==> src/rtl/rename_tag_allocator_pkg.sv <==
// rtl/rename_tag_allocator_pkg.sv - shared types and helpers for the rename tag allocator
// Tag 0 means "no rename" and is never placed in the free list.
package rename_tag_allocator_pkg;

  localparam int TAG_WIDTH = 6;
  localparam int NUM_TAGS  = 1 << TAG_WIDTH;

  typedef logic [TAG_WIDTH-1:0] rename_tag_t;
  // Free-list pointers carry one extra wrap bit so full and empty differ.
  typedef logic [TAG_WIDTH:0]   ptr_t;
  typedef logic [NUM_TAGS-1:0]  tag_map_t;

  localparam rename_tag_t TAG_NONE = '0;

  function automatic logic [1:0] popcount2(input logic [1:0] v);
    return {1'b0, v[0]} + {1'b0, v[1]};
  endfunction

  // One-hot map bit for a tag; TAG_NONE maps to nothing.
  function automatic tag_map_t tag_mask(input rename_tag_t t);
    return (tag_map_t'(1) << t) & ~tag_map_t'(1);
  endfunction

endpackage

==> src/rtl/rename_tag_allocator_if.sv <==
// rtl/rename_tag_allocator_if.sv - allocation, free and checkpoint signals of the rename tag allocator
// master: resolver/commit side (drives i_*), slave: allocator (drives o_*).
//   i_halt, i_alloc_req[1:0]          allocation request per slot, halt suppresses all grants
//   o_alloc_tag[1:0], o_alloc_ok      offered tags and pair grant
//   o_stall                           requests pending but not granted
//   i_free_valid[1:0], i_free_tag     tags returned by commit
//   i_checkpoint, i_ckpt_release, i_rollback, o_ckpt_active
//   o_free_count, o_panic
interface rename_tag_allocator_if;
  import rename_tag_allocator_pkg::*;

  logic              i_halt;
  logic [1:0]        i_alloc_req;
  rename_tag_t [1:0] o_alloc_tag;
  logic              o_alloc_ok;
  logic              o_stall;
  logic [1:0]        i_free_valid;
  rename_tag_t [1:0] i_free_tag;
  logic              i_checkpoint;
  logic              i_ckpt_release;
  logic              i_rollback;
  logic              o_ckpt_active;
  rename_tag_t       o_free_count;
  logic              o_panic;

  modport master (
    output i_halt, i_alloc_req, i_free_valid, i_free_tag,
           i_checkpoint, i_ckpt_release, i_rollback,
    input  o_alloc_tag, o_alloc_ok, o_stall, o_ckpt_active, o_free_count, o_panic
  );

  modport slave (
    input  i_halt, i_alloc_req, i_free_valid, i_free_tag,
           i_checkpoint, i_ckpt_release, i_rollback,
    output o_alloc_tag, o_alloc_ok, o_stall, o_ckpt_active, o_free_count, o_panic
  );

endinterface

==> src/rtl/rename_free_fifo.sv <==
// rtl/rename_free_fifo.sv - 2-read/2-write circular free list of rename tags
// Ports: i_clock, i_reset (async, active-low)
//   rd_count    tags consumed from the head this cycle (0..2)
//   rd_load     replace rptr with rd_load_ptr (checkpoint restore)
//   wr_en/wr_tag returned tags; enabled ports are packed at wptr, port 0 first
//   rd_tag      entries[rptr], entries[rptr+1]
//   rptr/wptr   pointers with wrap bit
module rename_free_fifo
  import rename_tag_allocator_pkg::*;
(
  input  logic              i_clock,
  input  logic              i_reset,
  input  logic [1:0]        rd_count,
  input  logic              rd_load,
  input  ptr_t              rd_load_ptr,
  input  logic [1:0]        wr_en,
  input  rename_tag_t [1:0] wr_tag,
  output rename_tag_t [1:0] rd_tag,
  output ptr_t              rptr,
  output ptr_t              wptr
);

  typedef logic [TAG_WIDTH-1:0] idx_t;

  rename_tag_t entries [NUM_TAGS];
  idx_t        ridx;
  idx_t        widx;

  assign ridx      = rptr[TAG_WIDTH-1:0];
  assign widx      = wptr[TAG_WIDTH-1:0];
  assign rd_tag[0] = entries[ridx];
  assign rd_tag[1] = entries[ridx + idx_t'(1)];

  always_ff @(posedge i_clock or negedge i_reset) begin
    if (!i_reset) begin
      // Entry i holds tag i+1; the last entry wraps to 0 and sits outside the free region.
      for (int i = 0; i < NUM_TAGS; i++) entries[i] <= rename_tag_t'(i + 1);
      rptr <= '0;
      wptr <= ptr_t'(NUM_TAGS - 1);
    end else begin
      if (wr_en[0]) entries[widx] <= wr_tag[0];
      if (wr_en[1]) entries[widx + idx_t'(wr_en[0])] <= wr_tag[1];
      rptr <= rd_load ? rd_load_ptr : rptr + ptr_t'(rd_count);
      wptr <= wptr + ptr_t'(popcount2(wr_en));
    end
  end

endmodule

==> src/rtl/rename_tag_allocator.sv <==
// rtl/rename_tag_allocator.sv - dual-issue rename tag free-list scheduler with one branch checkpoint
// Ports: i_clock, i_reset (async, active-low), bus (rename_tag_allocator_if.slave).
// Optional macro RENAME_FREE_CHECK_EN: track allocated tags, drop illegal frees and raise sticky o_panic.
module rename_tag_allocator
  import rename_tag_allocator_pkg::*;
(
  input logic                   i_clock,
  input logic                   i_reset,
  rename_tag_allocator_if.slave bus
);

  logic [1:0]        req;
  logic [1:0]        req_n;
  logic [1:0]        grant_n;
  logic              alloc_ok;
  rename_tag_t [1:0] head;
  rename_tag_t [1:0] alloc_tag;
  ptr_t              rptr;
  ptr_t              wptr;
  ptr_t              rptr_next;
  ptr_t              count;
  ptr_t              snap_rptr;
  logic              ckpt_active;
  logic              do_rollback;
  logic              take_ckpt;
  logic [1:0]        free_en;

  assign req     = bus.i_alloc_req;
  assign req_n   = popcount2(req);
  // Free count is the pointer distance, so a restore of rptr recomputes it for free.
  assign count   = wptr - rptr;
  assign alloc_ok  = !bus.i_halt && !bus.i_rollback && (count >= ptr_t'(req_n));
  assign grant_n   = alloc_ok ? req_n : 2'd0;
  assign rptr_next = rptr + ptr_t'(grant_n);

  assign alloc_tag[0] = (alloc_ok && req[0]) ? head[0] : TAG_NONE;
  assign alloc_tag[1] = (alloc_ok && req[1]) ? (req[0] ? head[1] : head[0]) : TAG_NONE;

  assign bus.o_alloc_tag   = alloc_tag;
  assign bus.o_alloc_ok    = alloc_ok;
  assign bus.o_stall       = (req_n != 2'd0) && !alloc_ok;
  assign bus.o_free_count  = count[TAG_WIDTH-1:0];
  assign bus.o_ckpt_active = ckpt_active;

  assign do_rollback = bus.i_rollback && ckpt_active;
  // A release in the same cycle frees the slot for the new snapshot.
  assign take_ckpt   = bus.i_checkpoint && (!ckpt_active || bus.i_ckpt_release) && !do_rollback;

  rename_free_fifo u_free_fifo (
    .i_clock     (i_clock),
    .i_reset     (i_reset),
    .rd_count    (grant_n),
    .rd_load     (do_rollback),
    .rd_load_ptr (snap_rptr),
    .wr_en       (free_en),
    .wr_tag      (bus.i_free_tag),
    .rd_tag      (head),
    .rptr        (rptr),
    .wptr        (wptr)
  );

  always_ff @(posedge i_clock or negedge i_reset) begin
    if (!i_reset) begin
      ckpt_active <= 1'b0;
      snap_rptr   <= '0;
    end else if (do_rollback) begin
      ckpt_active <= 1'b0;
    end else if (take_ckpt) begin
      ckpt_active <= 1'b1;
      snap_rptr   <= rptr_next;
    end else if (bus.i_ckpt_release) begin
      ckpt_active <= 1'b0;
    end
  end

`ifdef RENAME_FREE_CHECK_EN
  tag_map_t live_map;
  tag_map_t snap_map;
  tag_map_t alloc_mask;
  tag_map_t free_mask;
  tag_map_t live_after;
  logic     panic;

  // A duplicate on port 1 is dropped even when port 0 was itself illegal.
  always_comb begin
    free_en    = 2'b00;
    free_en[0] = bus.i_free_valid[0] && (bus.i_free_tag[0] != TAG_NONE)
                 && live_map[bus.i_free_tag[0]];
    free_en[1] = bus.i_free_valid[1] && (bus.i_free_tag[1] != TAG_NONE)
                 && live_map[bus.i_free_tag[1]]
                 && !(bus.i_free_valid[0] && (bus.i_free_tag[1] == bus.i_free_tag[0]));
  end

  assign alloc_mask = tag_mask(alloc_tag[0]) | tag_mask(alloc_tag[1]);
  assign free_mask  = (free_en[0] ? tag_mask(bus.i_free_tag[0]) : '0)
                    | (free_en[1] ? tag_mask(bus.i_free_tag[1]) : '0);
  assign live_after = (live_map | alloc_mask) & ~free_mask;

  always_ff @(posedge i_clock or negedge i_reset) begin
    if (!i_reset) begin
      live_map <= '0;
      snap_map <= '0;
      panic    <= 1'b0;
    end else begin
      live_map <= do_rollback ? (snap_map & ~free_mask) : live_after;
      snap_map <= take_ckpt ? live_after : (snap_map & ~free_mask);
      panic    <= panic | (|(bus.i_free_valid & ~free_en));
    end
  end

  assign bus.o_panic = panic;
`else
  assign free_en     = bus.i_free_valid;
  assign bus.o_panic = 1'b0;
`endif

endmodule

==> src/flat_wrapper.sv <==
// flat-port wrapper written by rule: the top's interface ports become plain ports
module rename_tag_allocator_flat import rename_tag_allocator_pkg::*;
  (i_clock, i_reset, bus_i_halt, bus_i_alloc_req, bus_i_free_valid, bus_i_free_tag, bus_i_checkpoint, bus_i_ckpt_release, bus_i_rollback, bus_o_alloc_tag, bus_o_alloc_ok, bus_o_stall, bus_o_ckpt_active, bus_o_free_count, bus_o_panic);
  rename_tag_allocator_if bus_i ();
  input logic i_clock;
  input logic i_reset;
  input wire logic [$bits(bus_i.i_halt)-1:0] bus_i_halt;
  input wire logic [$bits(bus_i.i_alloc_req)-1:0] bus_i_alloc_req;
  input wire logic [$bits(bus_i.i_free_valid)-1:0] bus_i_free_valid;
  input wire logic [$bits(bus_i.i_free_tag)-1:0] bus_i_free_tag;
  input wire logic [$bits(bus_i.i_checkpoint)-1:0] bus_i_checkpoint;
  input wire logic [$bits(bus_i.i_ckpt_release)-1:0] bus_i_ckpt_release;
  input wire logic [$bits(bus_i.i_rollback)-1:0] bus_i_rollback;
  output wire logic [$bits(bus_i.o_alloc_tag)-1:0] bus_o_alloc_tag;
  output wire logic [$bits(bus_i.o_alloc_ok)-1:0] bus_o_alloc_ok;
  output wire logic [$bits(bus_i.o_stall)-1:0] bus_o_stall;
  output wire logic [$bits(bus_i.o_ckpt_active)-1:0] bus_o_ckpt_active;
  output wire logic [$bits(bus_i.o_free_count)-1:0] bus_o_free_count;
  output wire logic [$bits(bus_i.o_panic)-1:0] bus_o_panic;
  assign bus_i.i_halt = bus_i_halt;
  assign bus_i.i_alloc_req = bus_i_alloc_req;
  assign bus_i.i_free_valid = bus_i_free_valid;
  assign bus_i.i_free_tag = bus_i_free_tag;
  assign bus_i.i_checkpoint = bus_i_checkpoint;
  assign bus_i.i_ckpt_release = bus_i_ckpt_release;
  assign bus_i.i_rollback = bus_i_rollback;
  assign bus_o_alloc_tag = bus_i.o_alloc_tag;
  assign bus_o_alloc_ok = bus_i.o_alloc_ok;
  assign bus_o_stall = bus_i.o_stall;
  assign bus_o_ckpt_active = bus_i.o_ckpt_active;
  assign bus_o_free_count = bus_i.o_free_count;
  assign bus_o_panic = bus_i.o_panic;
  rename_tag_allocator u_core (.i_clock(i_clock), .i_reset(i_reset), .bus(bus_i));
endmodule
==> config.mk <==
export PLATFORM = asap7
export DESIGN_NAME = rename_tag_allocator_flat
export DESIGN_NICKNAME = d
export VERILOG_FILES = /design/src/rtl/rename_tag_allocator_pkg.sv /design/src/rtl/rename_tag_allocator_if.sv /design/src/rtl/rename_free_fifo.sv /design/src/rtl/rename_tag_allocator.sv /design/src/flat_wrapper.sv
export SDC_FILE = /design/constraint.sdc
export NUM_CORES = 1
export LEC_CHECK = 0
export ABC_AREA = 0
export BUFFER_PORTS_ARGS = -buffer_cell BUFx2_ASAP7_75t_R
export CORE_UTILIZATION = 58
export CORNER = WC
export CTS_BUF_LIST = BUFx2_ASAP7_75t_R
export DETAILED_ROUTE_END_ITERATION = 8
export GPL_TIMING_DRIVEN = 0
export HOLD_SLACK_MARGIN = 10.0
export MAX_ROUTING_LAYER = M5
export PLACE_DENSITY = 0.78
export REMOVE_ABC_BUFFERS = 1
export SYNTH_ARGS = -nofsm -noshare
export SYNTH_HDL_FRONTEND = slang
export SYNTH_SLANG_ARGS = --single-unit
==> constraint.sdc <==
# times in ps, capacitances in fF
create_clock -name i_clock -period 1880 [get_ports i_clock]
set_input_delay 94 -clock i_clock [delete_from_list [all_inputs] [get_ports i_clock]]
set_output_delay 94 -clock i_clock [all_outputs]
set_load 1 [all_outputs]
==> results.yml, run 1 <==
final_layout:
  instances_no_fill: 3887
  fin_nets: 3617
  final_util: 0.653
  final_cell_mix: "DFFASRHQNx1, TIEHIx1, AO21x1"
  drive_above_1_share: 0.241
  diodes: 0
  syn_to_final_growth_pct: 11.2
worst_setup_path:
  cpLargestDelayFamily: "buffers and inverters"
  start_kind: "flip-flop"
  cpPeakStageDelay_ps: 145
  r2r_slack_ps: 672
  worst_path_most_repeated_cell: "BUFx6f"
  worst-path-max-fanout: 25
  r2r-start: "u_core.u_free_fifo.rptr[1]"
  ff2ff_path_depth: 20
  crit_type: "flip-flop to output pin"
  worstReg2RegEnd: "u_core.snap_rptr[5]"
  crit_buf_inv: 8
  cpMaxStageDelayCell: "DFFASRHQNx1"
  crit_required_ps: 1786
  worstPathCellList: "BUFx6f, BUFx6f, BUFx6f, BUFx6f, BUFx6f, INVx4, BUFx16f, FAx1, NAND2x1, AO221x1, OA21x2, XNOR2x2, OR5x1, OA211x2, OA211x2, BUFx2"
  crit_path_end_kind: "output pin"
  cp.arrival_ps: 1226
synthesis:
  synth-seq-area-share: 0.371
  synth-async-reset-ratio: 1.00
  yosys_warnings: 1
  netlist_area_sq_um: 415
  synth_area_leaders: "DFFASRHQNx1, AO21x1, AO32x1"
  synthXorXnorAreaFrac: 0.0105
  syn_avg_cell_area_sq_um: 0.130
  synth_area_leader_cell: "DFFASRHQNx1"
  synth_comb_area_leader: "compound AO/OA/AOI/OAI gates"
  synth_cells: 3182
  synthFlopType: "DFFASRHQNx1"
  synthDistinctLibCells: 50
  synthAdderAreaFrac: 0.00211
  yosys.area_share.simple: 0.167
  synth_compound_area_frac: 0.349
  yosysTopAreaCellShare: 0.371
  synth_seq_cells: 406
routing:
  first_pass_iters: 8
  viasPerCell: 9.62
  drc_errors: 0
  routed_wl_mm: 13.3
  dr.first_iter.drc_count: 1834
  antenna_left: 0
  vias: 37400
  drt-wirelength-per-cell_um: 3.43
power:
  internal_power_mw: 0.798
  power_frac_seq: 0.283
  powerDensity_nw_per_um2: 3100
  swShare: 0.440
  combPwrFrac: 0.630
  ir_drop_v: 0.00142
  power.share.clock: 0.088
  p_switching_mw: 0.630
  total_power_mw: 1.43
  power.leakage_nw: 4490
floorplanning:
  core_sq_um: 707
  initial_core_util: 0.587
  io_pins: 44
  die_x_um: 28.8
  fp-row-count: 98
  die_area_sq_um: 827
  dieHeight_um: 28.8
clock_tree:
  h-tree-depth: 3
  clk_latency_ps: 191
  cts_made_buffers: 78
  clk_pin_slew_ps: 38
  cts-root-buf: "BUFx2"
  cts_tree: "built"
  cts_buffer_depth: 3
  cts_sinks: 406
placed_design:
  hpwlAfterDp_mm: 9.14
  io_buffer_count: 42
  dp_cells: 3693
  place_congestion: 0.732
status:
  status: "finished, violations left"
  violations: "slew limit"
sta:
  clock-skew-final_ps: 28.7
  tns_ps: 0
  fmax_ghz: 0.757
  slew_violations: 66
  worst_pin_slew_ps: 324
  min_period_ps: 1320
  hold_violations: 0
  period_share: 0.702
  rsz0062_at_grt: "false"
  setup_violations: 0
  slew_headroom: -0.0124
global_routing:
  grt_first_pass_wirelength_mm: 19.1
  overflow: 0
  track_usage: 0.241
  grt_max_degree: 61
  grt_pass1_vias: 31300
min_path:
  holdPathStages: 4
  hp-class: "input pin to flip-flop"
  min_from: "bus_i_free_tag[8]"
  holdPathEnd: "u_core.u_free_fifo.entries[2]"
flow_run:
  maxCapViolations: 0
==> metrics by stage <==
step                setup slack, ps  cell area (sq um)  hold slack (ps)
floorplan                     -3542                407             51.2
global placement              -4781                417              102
detailed placement              708                447              103
CTS                             585                460             11.7
global route                    539                462             12.4
finish                          560                462             25.4
==> cell usage after synthesis (all sizes together), types with 9 or more instances <==
library cell    n
AND3           94
NAND2         202
OA211         235
AND2          112
OA21           35
XNOR2          22
DFFASRHQN     406
AO221         148
AND4           19
AO22           13
BUF           332
AOI22          14
INV           361
OAI21          23
OR3            88
AOI21          47
OR4            21
AO211           9
AOI211         16
NOR2          203
OR2            34
AO32          285
AO222          12
AO21          406
==> cell type report <==
cell class	count	area [sq um]
Tie cell	407	17.8
Sequential cell	406	154
Multi-Input combinational cell	2081	219
Inverter	361	16.1
Clock buffer	111	8.09
Clock inverter	18	1.06
Tap cell	246	7.17
Fill cell	3441	246
Timing Repair Buffer	257	38.2
==> power groups by stage <==
stage	Sequential, mW	Clock (mW)	Combinational [mW]
after floorplan	0.437	0	0.759
after global placement	0.454	0	0.839
after detailed placement	0.409	0	0.861
after CTS	0.404	0.123	0.868
after global routing	0.409	0.132	0.915
final	0.405	0.125	0.902
==> worst max-delay path by stage <==
| stage | from | to | slack (ps) | depth (start not counted) |
|---|---|---|---|---|
| floorplan | u_core.u_free_fifo.rptr[1] | u_core.u_free_fifo.rptr[4] | -3542 | 13 |
| global placement | u_core.u_free_fifo.rptr[1] | u_core.u_free_fifo.rptr[4] | -4781 | 13 |
| detailed placement | u_core.u_free_fifo.rptr[1] | u_core.u_free_fifo.rptr[4] | 708 | 19 |
| CTS | u_core.u_free_fifo.rptr[1] | bus_o_alloc_tag[7] | 585 | 16 |
| global route | u_core.u_free_fifo.rptr[1] | bus_o_alloc_tag[7] | 539 | 16 |
| finish | u_core.u_free_fifo.rptr[1] | bus_o_alloc_tag[7] | 560 | 16 |
==> flip-flops by register name, summed over array words and instances (netlist names) <==
signal                      flops
u_core.u_free_fifo.rptr         7
u_core.bus.o_ckpt_active        1
u_core.u_free_fifo.entries    384
u_core.snap_rptr                7
u_core.u_free_fifo.wptr         7
==> kinds of logic after synthesis <==
| group | after synthesis |
|---|---|
| and+or+nand+nor | 781 |
| AOI/OAI and AO/OA | 1268 |
| adders and majority gates | 5 |
| xor gates and xnor gates | 27 |
| other | 2 |
| DFF | 406 |
| buffers and inverters | 693 |
==> routing by layer <==
layer,GRT usage,vias up,share of wire,wire [um]
M1,-,12100,-,-
M2,0.411,19600,0.26,3440
M3,0.387,5116,0.49,6570
M4,0.0673,611,0.21,2760
M5,0.0398,0,0.041,540
M6,-,0,0,0
M7,-,-,0,0
==> worst register-to-register path: stages (launching register included) <==
cell and delay, ps:
DFFASRHQNx1 145, BUFx6f 59, BUFx6f 37, BUFx6f 38, BUFx6f 40, BUFx6f 40, INVx4 48, BUFx16f 64
FAx1 83, NAND2x1 41, AO221x1 54, OA21x2 39, XNOR2x2 59, OR5x1 117, OA211x2 87, NAND2x1 32
FAx1 57, NAND2x1 55, OA21x2 49, NOR2x1 22, AO21x1 35
==> timing repair <==
item                                   in CTS  in global routing
endpoints found under the hold margin     261                 33
hold buffers                               48                 10
setup buffers                               0                  0
No activity file was read; power rests on OpenSTA's default activity.
==> run 2: changes to the inputs <==
- clock period: 1880 -> 1360 ps (I/O delays scaled with it)
==> run 2 against run 1 <==
Net effect: the flow now finishes without violations; cell count up 0.64%; clock-buffer cell count unchanged; utilization up 0.26 points; clock power up 39%; die area unchanged; routed wire length up 0.23%; flip-flop and latch count unchanged; first-iteration DRC count up 1.7%; non-clock buffer count up 25; combinational power up 39%; sequential share of layout area down 0.13 points; largest cell class unchanged; largest power group unchanged.
==> results.yml, run 2 (synthesis gave the netlist of run 1 again) <==
final_layout:
  drive_above_1_share: 0.246
  syn_to_final_growth_pct: 11.6
  fin_nets: 3642
  instances_no_fill: 3912
  design_area_sq_um: 464
  largest_reg_flops: 384
  diodes: 0
  regMostFlops: "u_core.u_free_fifo.entries"
  n_fill_cell: 3427
  final_util: 0.655
  final_cell_mix: "DFFASRHQNx1, TIEHIx1, AO21x1"
sta:
  min_period_ps: 1284
  period_share: 0.944
  clock-skew-final_ps: 25.8
  worst_pin_slew_ps: 318
  rsz0062_at_grt: "false"
  slew_violations: 0
  fmax_ghz: 0.779
  setup_violations: 0
  hold_violations: 0
  tns_ps: 0
  slew_headroom: 0.00701
floorplanning:
  io_pins: 44
  core_sq_um: 707
  die_area_sq_um: 827
  dieHeight_um: 28.8
  die_x_um: 28.8
  fp-row-count: 98
  initial_core_util: 0.587
worst_setup_path:
  ff2ff_path_depth: 19
  crit_path_end_kind: "output pin"
  worstReg2RegEnd: "u_core.u_free_fifo.rptr[4]"
  r2r_slack_ps: 161
  crit_required_ps: 1292
  start_kind: "flip-flop"
  crit_type: "flip-flop to output pin"
  worst-path-max-fanout: 25
  cp.arrival_ps: 1216
  r2r-start: "u_core.u_free_fifo.rptr[1]"
clock_tree:
  clk_latency_ps: 190
  h-tree-depth: 3
  cts_tree: "built"
  cts_buffer_depth: 3
  cts_sinks: 406
  cts-root-buf: "BUFx2"
  clk_pin_slew_ps: 37
  cts_made_buffers: 78
  cts_setup_buffers: 0
min_path:
  holdPathEnd: "u_core.u_free_fifo.entries[3]"
  min_from: "bus_i_free_tag[3]"
  holdPathStages: 5
  hp-class: "input pin to flip-flop"
global_routing:
  grt_first_pass_wirelength_mm: 19.2
  grtUsagem2: 0.412
  m3_usage: 0.388
  track_usage: 0.242
  busiest_layer: "M2"
  grt_max_degree: 61
  overflow: 0
  grt_pass1_vias: 31400
  globalRoutem4Util: 0.0684
placed_design:
  io_buffer_count: 42
  place_congestion: 0.732
  dp_cells: 3693
  post_dp_cell_area_sq_um: 447
  hpwlAfterDp_mm: 9.14
routing:
  routed_wl_mm: 13.3
  antenna_left: 0
  viasPerCell: 9.61
  drt-wirelength-per-cell_um: 3.41
  dr.first_iter.drc_count: 1866
  first_pass_iters: 6
  vias: 37600
  drc_errors: 0
power:
  powerDensity_nw_per_um2: 4270
  ir_drop_v: 0.00197
  total_power_mw: 1.98
  power.leakage_nw: 4520
status:
  status: "finished, final reports clean"
flow_run:
  maxCapViolations: 0
-- run 2: per-layer routing --
layer | part of all wire | up-vias | wire, um
M7 | 0 | - | 0
M6 | 0 | 0 | 0
M5 | 0.043 | 0 | 572
M4 | 0.21 | 675 | 2850
M3 | 0.49 | 5226 | 6550
M2 | 0.25 | 19600 | 3380
M1 | - | 12100 | -
-- run 2: critical path, stage by stage (launching register included) --
cell	delay (ps)
DFFASRHQNx1	145
BUFx6f	57
BUFx6f	37
BUFx6f	36
BUFx6f	37
BUFx6f	37
INVx4	48
BUFx16f	59
FAx1	61
NAND2x1	40
AO221x1	54
OA21x2	39
XNOR2x2	59
OR5x1	116
OA211x2	78
OA211x2	65
BUFx2	34
-- run 2: worst max path at each step --
stage                                    start                          to  slack [ps]  cells past startpoint
finish              u_core.u_free_fifo.rptr[1]          bus_o_alloc_tag[7]          76                     16
global route        u_core.u_free_fifo.rptr[1]          bus_o_alloc_tag[7]          44                     16
CTS                 u_core.u_free_fifo.rptr[1]          bus_o_alloc_tag[7]          91                     16
detailed placement  u_core.u_free_fifo.rptr[1]  u_core.u_free_fifo.rptr[4]         188                     19
global placement    u_core.u_free_fifo.rptr[1]  u_core.u_free_fifo.rptr[4]       -5301                     13
floorplan           u_core.u_free_fifo.rptr[1]  u_core.u_free_fifo.rptr[4]       -4062                     13
-- run 2: report_power, final --
part / switching, mW / leakage [nW] / total [mW] / internal [mW]
Combinational: 0.650 / 3470 / 1.25 / 0.594
Sequential: 0.112 / 926 / 0.560 / 0.447
Clock: 0.108 / 118 / 0.174 / 0.0654
Total: 0.870 / 4520 / 1.98 / 1.11
-- run 2: what timing repair did --
| action | in CTS | in global routing |
|---|---|---|
| setup endpoints to repair | 0 | 0 |
| endpoints found under the hold margin | 488 | 12 |
| hold buffers | 73 | 10 |
-- run 2: area by class of cell --
type                    count  area [sq um]  area share
clock buffers             111          8.09      0.0175
clock inverters            18          1.06     0.00230
inverters                 361          16.1      0.0347
multi-input cells        2081           219       0.473
flip-flops and latches    406           154       0.332
well taps                 246          7.17      0.0155
tie cells                 407          17.8      0.0384
repair buffers            282          40.1      0.0864
-- run 2: per-stage QoR --
stage	hold slack [ps]	worst slack (ps)
2_1_floorplan	25.2	-4062
3_3_place_gp	102	-5301
3_5_place_dp	81.6	188
4_1_cts	11.2	90.6
5_1_grt	14.8	44.2
6_report	28.4	75.7
==> run 3: changes to the inputs <==
==> constraint.sdc (replaced) <==
# times in ps, capacitances in fF
create_clock -name i_clock -period 1360 [get_ports i_clock]
set_input_delay 272 -clock i_clock [delete_from_list [all_inputs] [get_ports i_clock]]
set_output_delay 272 -clock i_clock [all_outputs]
set_load 1 [all_outputs]
==> run 3 against run 2 <==
Net effect: the flow now finishes with violations (slew limit); die area did not move; power increased by 0.42%; final area shrank 0.93%; clock-buffer cell count did not move; via count is 0.48% lower; critical path type unchanged.
==> results.yml, run 3 (synthesis gave the netlist of run 1 again) <==
status:
  status: "finished, violations left"
  violations: "slew limit"
routing:
  first_pass_iters: 7
  dr.first_iter.drc_count: 1663
  drc_errors: 0
  m4_length_mm: 2.87
  top_layer_used: "M5"
  drt-wirelength-per-cell_um: 3.48
  routed_wl_mm: 13.4
  m3WireLength_mm: 6.54
  vias: 37400
  m2Wirelength_mm: 3.40
  viasPerCell: 9.73
  antenna_left: 0
floorplanning:
  io_pins: 44
  initial_core_util: 0.587
  fp-row-count: 98
  die_area_sq_um: 827
  die_x_um: 28.8
  core_sq_um: 707
  dieHeight_um: 28.8
final_layout:
  final_cell_mix: "DFFASRHQNx1, TIEHIx1, AO21x1"
  fin_nets: 3574
  syn_to_final_growth_pct: 10.6
  regMostFlops: "u_core.u_free_fifo.entries"
  n_fill_cell: 3423
  final_util: 0.649
  largest_reg_flops: 384
  diodes: 0
  drive_above_1_share: 0.232
sta:
  fmax_ghz: 0.749
  worst_pin_slew_ps: 330
  clock-skew-final_ps: 31.0
  slew_violations: 37
  period_share: 0.982
  hold_violations: 0
  slew_headroom: -0.0313
  min_period_ps: 1336
  setup_violations: 0
clock_tree:
  clk_latency_ps: 193
  cts_made_buffers: 78
  h-tree-depth: 3
  clk_pin_slew_ps: 40
  cts_sinks: 406
  ctsHoldBuffers: 0
  cts_buffer_depth: 3
  cts_tree: "built"
  cts-root-buf: "BUFx2"
power:
  power_frac_seq: 0.281
  combPwrFrac: 0.632
  p_switching_mw: 0.878
  power.share.clock: 0.087
  swShare: 0.442
  total_power_mw: 1.99
  ir_drop_v: 0.00196
  power.leakage_nw: 4460
  internal_power_mw: 1.11
  powerDensity_nw_per_um2: 4330
worst_setup_path:
  cpMaxStageDelayCell: "DFFASRHQNx1"
  start_kind: "flip-flop"
  worst-path-max-fanout: 23
  worst_path_most_repeated_cell: "BUFx6f"
  crit_path_end_kind: "output pin"
  crit_required_ps: 1088
  worstPathCellList: "BUFx6f, BUFx6f, BUFx6f, BUFx6f, INVx13, BUFx16f, FAx1, NAND2x1, AO221x1, OA21x2, XNOR2x2, OR5x2, OA211x2, OA211x2, BUFx2"
  cp.arrival_ps: 1064
  cpPeakStageDelay_ps: 120
  crit_type: "flip-flop to output pin"
min_path:
  hp-class: "input pin to async pin"
placed_design:
  io_buffer_count: 42
  hpwlAfterDp_mm: 9.14
  place_congestion: 0.732
global_routing:
  track_usage: 0.241
  grt_pass1_vias: 31100
  overflow: 0
  grt_first_pass_wirelength_mm: 19.1
  grt_max_degree: 61
flow_run:
  maxCapViolations: 0
run 3: cell count changes in the layout (fill, tap and decap cells not counted):
cell,before,now
BUFx8,1,4
NOR2x1,203,202
OR5x1,2,1
INVx4,3,2
BUFx6f,115,111
INVx11,0,1
INVx13,0,1
BUFx12f,6,7
BUFx2,222,152
OR5x2,0,1
XNOR2x1,1,2
NOR2x2,0,1
run 3: timing repair:
action                     4_1_cts  5_1_grt
setup buffers                    5        8
pin swaps                        4        7
setup endpoints to repair       14       14
cloned                           1        4
resized for setup                7       10
run 3: layer usage:
| metal | GRT usage | vias up |
|---|---|---|
| M7 | - | - |
| M6 | - | 0 |
| M5 | 0.0407 | 0 |
| M4 | 0.0701 | 643 |
| M3 | 0.386 | 5225 |
| M2 | 0.408 | 19500 |
| M1 | - | 12000 |
run 3: power groups by stage:
stage | sequential (mW) | combinational [mW] | clock [mW]
after floorplan | 0.591 | 0.931 | 0
after global placement | 0.623 | 1.11 | 0
after detailed placement | 0.565 | 1.19 | 0
after CTS | 0.557 | 1.20 | 0.171
after global routing | 0.564 | 1.27 | 0.182
final | 0.558 | 1.26 | 0.174
run 3: final cells by class:
cell class                      count  area (sq um)  area share
Clock buffer                      111          8.09      0.0176
Multi-Input combinational cell   2082           220       0.478
Clock inverter                     18          1.06     0.00232
Sequential cell                   406           154       0.335
Timing Repair Buffer              212          35.2      0.0765
Tap cell                          246          7.17      0.0156
Inverter                          361          16.3      0.0356
Timing Repair inverter              1        0.0875    0.000190
Tie cell                          407          17.8      0.0388
run 3: final timing paths:
check,from,end,slack (ps),cells past startpoint
max,u_core.u_free_fifo.rptr[1],bus_o_alloc_tag[7],24,15
min,i_reset,u_core.u_free_fifo.entries[132],90,1
max reg2reg,u_core.u_free_fifo.rptr[1],u_core.snap_rptr[5],319,19
min reg2reg,u_core.u_free_fifo.entries[146],u_core.u_free_fifo.entries[146],103,2
max in group asynchronous,i_reset,u_core.u_free_fifo.entries[90],955,4
min in group i_clock,u_core.u_free_fifo.entries[146],u_core.u_free_fifo.entries[146],103,2
run 3: per-stage QoR:
step	setup slack (ps)	area (sq um)	std cells	TNS (ps)	hold WS, ps
2_1_floorplan	-4062	407	3255	-128095	99.8
4_1_cts	0.0939	457	3828	0	88.7
3_3_place_gp	-5301	417	3543	-428508	102
6_report	24.0	459	3844	0	90.0
5_1_grt	-1.62	459	3844	-1.62	72.8
3_5_place_dp	82.0	447	3693	0	103
run 3: critical path: cells and delay by family, from the launching register on:
family          cells  cell delay (ps)
simple gates        2              140
fa+ha+maj           1               46
buf+inv             7              267
xor+xnor            1               59
flops               1              120
compound gates      4              224
